<file path="config.mk">
export PLATFORM = asap7
export DESIGN_NAME = add_share_arb
export DESIGN_NICKNAME = d
export VERILOG_FILES = /design/src/rtl/add_share_arb.sv
export SDC_FILE = /design/constraint.sdc
export NUM_CORES = 1
export LEC_CHECK = 0
export ABC_AREA = 1
export ABC_CLOCK_PERIOD_IN_PS = 1387
export BUFFER_PORTS_ARGS = -buffer_cell BUFx2_ASAP7_75t_R
export CAP_MARGIN = 30
export CORE_MARGIN = 1.5
export CORE_UTILIZATION = 44
export CORNER = TC
export CTS_CLUSTER_DIAMETER = 40
export DETAILED_ROUTE_END_ITERATION = 8
export PLACE_DENSITY = 0.7
export SLEW_MARGIN = 15
export SYNTH_ARGS = -nofsm -noshare
export SYNTH_HDL_FRONTEND = slang
export SYNTH_SLANG_ARGS = --single-unit
</file>
<file path="constraint.sdc">
# times in ps, capacitances in fF
create_clock -name clk -period 1387 [get_ports clk]
set_input_delay 138.7 -clock clk [delete_from_list [all_inputs] [get_ports clk]]
set_output_delay 138.7 -clock clk [all_outputs]
set_load 10 [all_outputs]
</file>
<file path="src/rtl/add_share_arb.sv">
// add_share_arb: round-robin arbiter sharing one WIDTH-bit adder among NREQ
// requesters. The winning operand pair is added and the result is held in a
// one-deep response register drained through a valid/ready handshake.
// Optional feature macro: ADD_SHARE_ARB_OVF_EN adds rsp_ovf, the signed
// overflow flag of the registered addition.
module add_share_arb #(
   parameter int NREQ  = 4,
   parameter int IDW   = 2,
   parameter int WIDTH = 32
) (
   input  logic                  clk,
   input  logic                  rst_n,
   input  logic [NREQ-1:0]       req,
   input  logic [NREQ*WIDTH-1:0] req_a,
   input  logic [NREQ*WIDTH-1:0] req_b,
   output logic [NREQ-1:0]       gnt,
   output logic                  rsp_valid,
   output logic [IDW-1:0]        rsp_id,
   output logic [WIDTH-1:0]      rsp_sum,
   output logic                  rsp_carry,
`ifdef ADD_SHARE_ARB_OVF_EN
   output logic                  rsp_ovf,
`endif
   input  logic                  rsp_ready
);

   // Unsigned wrap-around add; the extra top bit is the carry-out.
   function automatic logic [WIDTH:0] add_wrap(input logic [WIDTH-1:0] a,
                                               input logic [WIDTH-1:0] b);
      return {1'b0, a} + {1'b0, b};
   endfunction

`ifdef ADD_SHARE_ARB_OVF_EN
   // Two's-complement overflow: operands agree in sign, sum does not.
   function automatic logic signed_ovf(input logic signed [WIDTH-1:0] a,
                                       input logic signed [WIDTH-1:0] b,
                                       input logic signed [WIDTH-1:0] s);
      return (a[WIDTH-1] == b[WIDTH-1]) && (s[WIDTH-1] != a[WIDTH-1]);
   endfunction
`endif

   logic [WIDTH-1:0] a_arr [NREQ];
   logic [WIDTH-1:0] b_arr [NREQ];
   logic [IDW-1:0]   ptr;
   logic [IDW-1:0]   win;
   logic             accept;
   logic [WIDTH:0]   add_res;

   logic             vld_p1;
   logic [IDW-1:0]   id_p1;
   logic [WIDTH-1:0] sum_p1;
   logic             carry_p1;

   for (genvar i = 0; i < NREQ; i++) begin : g_unpack
      assign a_arr[i] = req_a[i*WIDTH +: WIDTH];
      assign b_arr[i] = req_b[i*WIDTH +: WIDTH];
   end

   // Nothing is granted during reset or while the result register is stuck.
   assign accept  = rst_n & (~vld_p1 | rsp_ready) & (|req);
   assign add_res = add_wrap(a_arr[win], b_arr[win]);

   // Cyclic search for the first requester at or above ptr.
   always_comb begin
      logic [IDW:0] cand;
      logic         found;
      cand  = '0;
      found = 1'b0;
      win   = '0;
      gnt   = '0;
      for (int k = 0; k < NREQ; k++) begin
         cand = {1'b0, ptr} + (IDW+1)'(k);
         if (cand >= (IDW+1)'(NREQ))
            cand = cand - (IDW+1)'(NREQ);
         if (!found && req[cand[IDW-1:0]]) begin
            found = 1'b1;
            win   = cand[IDW-1:0];
         end
      end
      if (accept)
         gnt[win] = 1'b1;
   end

   // Stage 1: capture the winner's sum, or drain/hold the response register.
   always_ff @(posedge clk or negedge rst_n) begin
      if (!rst_n) begin
         vld_p1   <= 1'b0;
         id_p1    <= '0;
         sum_p1   <= '0;
         carry_p1 <= 1'b0;
         ptr      <= '0;
      end else if (accept) begin
         vld_p1   <= 1'b1;
         id_p1    <= win;
         sum_p1   <= add_res[WIDTH-1:0];
         carry_p1 <= add_res[WIDTH];
         ptr      <= (win == IDW'(NREQ-1)) ? '0 : win + 1'b1;
      end else if (rsp_ready) begin
         vld_p1   <= 1'b0;
      end
   end

`ifdef ADD_SHARE_ARB_OVF_EN
   logic ovf_p1;

   // Stage 1 overflow flag, captured and held together with the sum.
   always_ff @(posedge clk or negedge rst_n) begin
      if (!rst_n)
         ovf_p1 <= 1'b0;
      else if (accept)
         ovf_p1 <= signed_ovf(a_arr[win], b_arr[win], add_res[WIDTH-1:0]);
   end

   assign rsp_ovf = ovf_p1;
`endif

   assign rsp_valid = vld_p1;
   assign rsp_id    = id_p1;
   assign rsp_sum   = sum_p1;
   assign rsp_carry = carry_p1;

endmodule

</file>
# Yosys cells after proc, flatten, opt, wreduce, memory -nomap -nowiden
# Cells that the tools add are included.
# totals
reg_bits	38
in_bits	263
output_inout_bits	40
# classes
eq_ne	1
n_lt_le_gt_ge	11
reduce_logical	9
bitwise	5
addsub	9
mux	31
# ops
operator	n
binary-select mux 32 bit (select 2 bit)	2
two-way mux 32 bit	4
adder 32 x 32 -> 33 bit	1
two-way mux 2 bit	9
< comparator 2 x 3 -> 1 bit, second input constant	5
>= comparator 3 bit, second input constant	4
two-way mux 1 bit	10
binary-select mux 1 bit (select 2 bit)	4
subtractor 2 x 1 -> 2 bit, second input constant	4
adder 2 x 2 -> 3 bit, second input constant	2
logical AND 1 bit	4
two-way mux 4 bit	1
OR reduction 4 bit	1
adder 2 x 1 -> 3 bit, second input constant	1
>= comparator 2 x 3 -> 1 bit, second input constant	1
logical NOT 1 bit	3
inverter 2 -> 3 bit	1
adder 2 x 1 -> 2 bit, second input constant	1
bitwise AND 1 bit	2
demux 1 bit (select 2 bit)	1
equality test 2 bit, second input constant	1
>= comparator 2 x 1 -> 1 bit, second input constant	1
nonzero test 2 bit	1
inverter 1 bit	1
OR 1 bit	1

# Logic depth before layout (Yosys ltp)
# Gate-level depths: netlist of the first run.
# logic_depth
depth_word	19
ltp_mapped	26
depth_no_buf	23

# Least setup slack after synthesis of the first run
# No wires, ideal clock.
# synth_path
path_type	input to register
startpoint	input port req[2]
endpoint	register sum_p1[22] (netlist: rsp_sum[22])
arrival_time_ps	583.2
stages	23
n_path_buf	3
slack_ps	776.2
t_required_ps	1359.3
path_cell_list	NOR2x1 -> NOR2x2 -> NOR2x1 -> NOR2x1 -> AOI21x1 -> AOI21x1 -> BUFx3 -> BUFx4f -> BUFx4f -> NAND2x1 -> AOI21x1 -> NOR2x1 -> INVx1 -> FAx1 -> INVx1 -> OAI21x1 -> NOR2x1 -> OAI21x1 -> NOR2x1 -> NOR2x1 -> OAI21x1 -> XOR2x1 -> OAI21x1
# synth_via
elab_chain_cells	17
# synth_lines
element	line	source
from (decl)	13	input logic [NREQ-1:0] req,
binary-select mux 1 bit (select 2 bit)	75	if (!found && req[cand[IDW-1:0]]) begin
two-way mux 1 bit (implied by the code)	75	
two-way mux 1 bit	75	
logical NOT 1 bit	75	
logical AND 1 bit	75	
two-way mux 1 bit	75	
logical NOT 1 bit	75	
logical AND 1 bit	75	
two-way mux 1 bit	75	
logical NOT 1 bit	75	
logical AND 1 bit	75	
two-way mux 2 bit	75	
inverter 2 -> 3 bit (implied by the code)	61	assign add_res = add_wrap(a_arr[win], b_arr[win]);
binary-select mux 32 bit (select 2 bit)	61	
two-way mux 32 bit (implied by the code) (2 in a row)	61	
adder 32 x 32 -> 33 bit	30	return {1'b0, a} + {1'b0, b};
to (signal assigned)	95	sum_p1 <= add_res[WIDTH-1:0];
to (decl)	51	logic [WIDTH-1:0] sum_p1;
# Parallel ways exist; a longest one is shown, timed or not. The select of a mux whose other input is x is not followed.
# A chain may end at the register's enable or synchronous reset.

# Worst setup path in the final report of the first run
# layout_path
startpoint	register ptr[0]
endpoint	register sum_p1[11] (netlist: rsp_sum[11])
# layout_via
elab_chain_cells	19
# layout_lines
element	line	source
from (decl)	44	logic [IDW-1:0] ptr;
from (signal assigned)	97	ptr <= (win == IDW'(NREQ-1)) ? '0 : win + 1'b1;
parallel branches: the longest is 13 deep, another holds adder 2 x 1 -> 3 bit	--	
two-way mux 2 bit (*)	75	
inverter 2 -> 3 bit (implied by the code) (*)	61	
binary-select mux 32 bit (select 2 bit)	61	
two-way mux 32 bit (implied by the code) (2 in a row)	61	
adder 32 x 32 -> 33 bit (*)	30	
# Mark *: on every way between the ends. The select of a mux whose other input is x is not followed.

==> metrics, run 1 <==
Hold WC Path Type flop to flop; share of the synthesized area in the top cell type 0.249; die extent in y around 20 um; Die Wd 20.3 um; Worst slew margin 0.337; RSZ-0062 raised after global routing no; status completed; Synth Warn # 1; DRT iter0 DRCs 167; largest net degree at the start of global routing 80; top post-synthesis cells by area NAND2x1 25%, AOI21x1 18%, NOR2x1 13%, DFFASRHQNx1 11%, OAI21x1 6.8%; critical path peak fanout between 70 and 80; post_cts resized 0; GRT Util Overall 0.104; post-placement cell area approximately 150 um2; Arrival @ worst endpoint 897 ps; hold path depth 1; flops & latches, synth 38; CP Class flop to flop; drt via density 6.60; WHS 59.9 ps; skew final roughly 3.5 ps; Primary FF master, synth DFFASRHQNx1; Cells after Synth 1,244; total number of vias ~11,000; initial core utilization 0.449; final worst path period share 0.616; Synth cell types 35; CTS clock-pin slew for the worst setup and hold paths 24 ps; min-delay src rsp_valid; Min-Delay Endpoint rsp_valid; CTS Sinks 38; setup repair bufs after CTS 0; IO buf count 302; design area 156 um2; first-pass GRT wire length ~5.5 mm; hold_buf cts 0; Yosys top cell by area NAND2x1; crit end category flop; top post-synthesis cells by count 374 x NAND2x1, 205 x AOI21x1, 200 x NOR2x1, 114 x INVx1, 77 x OAI21x1; Root Buffer BUFx4; Nets 1,812; # diodes 0; row cnt 63; final setup margin between 500 and 600 ps; crit path launch type flop; area occupied by multi-input gates 106 um2; # setup viols final 0; H-tree depth 2; r2r startpoint ptr[0]; r2r setup slk 533 ps; most common cell in the netlist NAND2x1; Netlist Area Pre-Place 131 um2; clk buf depth 2; GPL Wtd Cong 0.637; Tmin final approximately 850 ps; # DRC 0; Worst R2R Path Depth 21; antenna viol nets, final 0; Ports 303; Max-Cap Viols 0; final WL 3.62 mm; synth-to-layout area growth 18.7%; asr flop ratio synth 1.00; vias in the first global route 10,400; final slew viol count 0; pre-CTS setup slack 506 ps; DP HPWL ~3.2 mm; Req. time, crit path approximately 1400 ps; Avg Inst Size Synth roughly 0.11 um2; Overflow after GRT 0; setup tns final 0 ps; total CTS buffers 5; worst flop-to-flop path endpoint rsp_sum[11]; first drt pass iteration count 4; Layout fillers 1,722; CTS tree done; Seq/Total Area, Yosys 0.110; routed length per instance 2.16 um; actual slew at the worst max-slew pin 212 ps; register area 14.4 um2; clock latency on the worst-skew pair 57 ps; Die Footprint 412 um2; Hold Vio Cnt, Final 0; Core ar. 293 um2; max frequency ~1.2 GHz; ratio of cells with drive above 1 in the final layout 0.281
## flip-flops by register name, indices dropped and copies added, names as in the netlist
name and count:
rsp_sum 32, rsp_carry 1, rsp_valid 1, rsp_id 2, ptr 2
## critical path: stages (launching register included)
cell and delay (ps):
DFFASRHQNx1 126, INVx3 48, NOR2x2 24, NOR2x2 18, NOR2x1 23, OAI21x1 27
NAND2x2 19, OAI21x1 11, BUFx3 54, BUFx16f 44, BUFx6f 64, NAND2x1 25
AOI21x1 18, NOR2x1 38, XOR2x2 48, NAND2x1 18, OAI21x1 26, INVx1 27
AOI21x1 27, NOR2x1 22, XOR2x2 39, AO21x1 18
## per-layer routing
layer	vias up	GRT usage	routed length, um
M5	2	0.0449	280
M7	-	0	0
M4	184	0.0599	543
M6	0	0	0
M3	740	0.185	1530
M2	5637	0.225	1260
M1	4486	-	-
## metrics by stage
stage | cells | util
finish | 1675 | 0.533
global route | 1675 | 0.533
CTS | 1672 | 0.529
detailed placement | 1664 | 0.526
global placement | 1664 | 0.526
floorplan | 1281 | -
## kinds of logic after synthesis
logic type	after synthesis	synth area share
AO/OA/AOI/OAI	335	0.288
XOR/XNOR	76	0.0928
adder cells (fa/ha/maj)	1	0.00155
buffers and inverters	169	0.0807
flip-flops	38	0.110
other	1	0.000333
AND/OR/NAND/NOR	624	0.427
## worst max path at each step
stage | from | to | slack [ps] | cells past startpoint
after floorplan | req[2] | rsp_sum[22] | 776 | 23
after detailed placement | ptr[0] | rsp_sum[11] | 506 | 20
after global placement | req[1] | rsp_sum[19] | 514 | 22
after global routing | ptr[0] | rsp_sum[11] | 508 | 21
final | ptr[0] | rsp_sum[11] | 533 | 21
after CTS | ptr[0] | rsp_sum[11] | 506 | 20
## cells in the final DEF, fill, tap and decap left out, types with 2 or more instances in the layout
cell | synthesis | routed
AND2x2 | 18 | 18
AND3x1 | 4 | 4
AO21x1 | 42 | 42
AO22x1 | 4 | 4
AOI21x1 | 205 | 205
BUFx2 | 13 | 302
BUFx24 | 0 | 2
BUFx3 | 17 | 4
BUFx4 | 2 | 5
BUFx6f | 10 | 3
DFFASRHQNx1 | 38 | 38
INVx1 | 114 | 114
INVx3 | 1 | 2
INVx4 | 1 | 3
NAND2x1 | 374 | 374
NAND2x2 | 4 | 4
NAND3x1 | 4 | 4
NOR2x1 | 200 | 200
NOR2x2 | 9 | 9
NOR3x1 | 6 | 6
OA21x2 | 5 | 5
OAI21x1 | 77 | 77
OR2x2 | 2 | 2
OR3x1 | 2 | 2
TIEHIx1 | 1 | 38
XNOR2x2 | 28 | 28
XOR2x2 | 47 | 47
## area by class of cell
| class | instances | share of cell area |
|---|---|---|
| clock inverter | 3 | 0.00159 |
| tap | 126 | 0.0235 |
| timing repair buffer | 312 | 0.154 |
| sequential | 38 | 0.0923 |
| multi-input combinational | 1036 | 0.682 |
| tie | 38 | 0.0106 |
| clock buffer | 5 | 0.00327 |
| inverter | 117 | 0.0333 |
Power of run 1 is left out: the tool's default activity adds up to more than one toggle a clock period on the data nets, which glitch-free logic cannot reach.
==> inputs of run 2 (changes only) <==
--- a/config.mk
+++ b/config.mk
@@ -6,7 +6,7 @@
 export NUM_CORES = 1
 export LEC_CHECK = 0
 export ABC_AREA = 1
-export ABC_CLOCK_PERIOD_IN_PS = 1387
+export ABC_CLOCK_PERIOD_IN_PS = 825
 export BUFFER_PORTS_ARGS = -buffer_cell BUFx2_ASAP7_75t_R
 export CAP_MARGIN = 30
 export CORE_MARGIN = 1.5
==> constraint.sdc (replaced) <==
# times in ps, capacitances in fF
create_clock -name clk -period 825 [get_ports clk]
set_input_delay 82.5 -clock clk [delete_from_list [all_inputs] [get_ports clk]]
set_output_delay 82.5 -clock clk [all_outputs]
set_load 10 [all_outputs]
==> metrics, run 2 (synthesis gave the netlist of run 1 again) <==
CP max stage delay 108 ps; final WL 3.61 mm; row cnt 63; Hold WC Path Type input pin to flop; first drt pass iteration count 4; GRT Util Overall 0.105; CTS Sinks 38; register area 14.4 um2; max frequency 1.40 GHz; CTS tree done; final slew viol count 0; M4 usage 0.0519; layer with the highest usage M2; ratio of cells with drive above 1 in the final layout 0.287; actual slew at the worst max-slew pin 285 ps; Hold Vio Cnt, Final 0; critical-path cell list INVx3 > NOR2x2 > NOR2x2 > NOR2x1 > OAI21x1 > OAI21x1 > NOR2x1 > BUFx6f > AOI21x1 > NOR2x1 > XOR2x2 > NAND2x1 > NOR2x1 > AOI21x1 > INVx1 > OR3x1 > AO21x1 > OAI21x1; Die Wd 20.3 um; area occupied by multi-input gates 106 um2; H-tree depth 2; skew final 3.09 ps; Tmin final 716 ps; initial core utilization 0.449; total CTS buffers 5; critical path peak fanout 71; GPL Wtd Cong 0.608; most used cell, CP NOR2x1; # DRC 0; Req. time, crit path ~860 ps; die extent in y 20.3 um; commonest non-fill, non-tap cell in the layout NAND2x1; IO buf count 302; vias in the first global route 10,700; crit end category flop; M3 Track Usage GR 0.187; Layout fillers 1,766; commonest cells after routing, fill and taps aside 374 x NAND2x1, 302 x BUFx2, 205 x AOI21x1; Arrival @ worst endpoint approximately 750 ps; RSZ-0062 raised after global routing no; M2 Use GR 0.229; crit path max-delay cell type DFFASRHQNx1; total number of vias around 11,000; Ports between 300 and 400; Crit path buffers/inverters 3; CP Class flop to flop; # diodes 0; synth-to-layout area growth 19.4%; routed length per instance 2.14 um; Die Footprint 412 um2; Max-Cap Viols 0; drt via density 6.56; Nets between 1,500 and 2,000; CTS clock-pin slew for the worst setup and hold paths 23 ps; hold_buf cts 0; antenna viol nets, final 0; # setup viols final 0; setup repair bufs after CTS 0; largest net degree at the start of global routing between 70 and 80; setup tns final 0 ps; Core ar. 293 um2; DP HPWL 3.26 mm; Worst slew margin 0.108; clock latency on the worst-skew pair 56 ps; clk buf depth 2; Root Buffer BUFx4; DRT iter0 DRCs 197; status completed; final worst path period share 0.868; first-pass GRT wire length 5.52 mm; top cell family by delay on the critical path simple AND/OR/NAND/NOR gates; crit path launch type flop; Overflow after GRT 0; post_cts resized 0; flip-flop count of the largest register after layout 32
==> run 2: cell types whose count changed in the layout (fill, tap and decap cells not counted), sizes merged <==
| cell | delta |
|---|---|
| INV | -2 |
| BUF | +14 |
==> run 2: through the flow <==
stage,hold slack (ps),utilization,cell area (um2),worst slack (ps),cells
floorplan,54.8,-,133,259,1281
global placement,60.0,0.532,156,134,1678
detailed placement,59.9,0.532,156,128,1679
CTS,34.2,0.536,157,128,1687
global route,34.5,0.536,157,90.9,1687
finish,35.1,0.536,157,109,1687
==> run 2: worst paths after layout <==
kind | slack, ps | from | cells after the start | endpoint
hold / removal | 35 | rsp_ready | 2 | rsp_valid
setup / recovery | 109 | ptr[0] | 18 | rsp_sum[12]
setup reg to reg | 109 | ptr[0] | 18 | rsp_sum[12]
min in group asynchronous | 51 | rst_n | 1 | rsp_sum[26]
hold reg to reg | 60 | rsp_valid | 1 | rsp_valid
max in group asynchronous | 734 | rst_n | 1 | rsp_id[1]
==> run 2: cell type report <==
type / instances / share of cell area
Clock buffer: 7 / 0.00585
Clock inverter: 1 / 0.000465
Inverter: 117 / 0.0332
Multi-Input combinational cell: 1036 / 0.678
Sequential cell: 38 / 0.0918
Tap cell: 126 / 0.0234
Tie cell: 38 / 0.0106
Timing Repair Buffer: 324 / 0.157
==> run 2: worst register-to-register path: cells and delay by family, from the launching register on <==
kind | cells | stage delay, ps
compound gates | 6 | 233
xor+xnor | 1 | 42
buf+inv | 3 | 103
flops | 1 | 108
simple gates | 8 | 209
==> run 2: routing by layer <==
layer | wire [um] | up-vias
M7 | 0 | -
M6 | 0 | 0
M5 | 303 | 0
M4 | 485 | 185
M3 | 1520 | 690
M2 | 1300 | 5678
M1 | - | 4511
Power of run 2 is left out for the same reason.
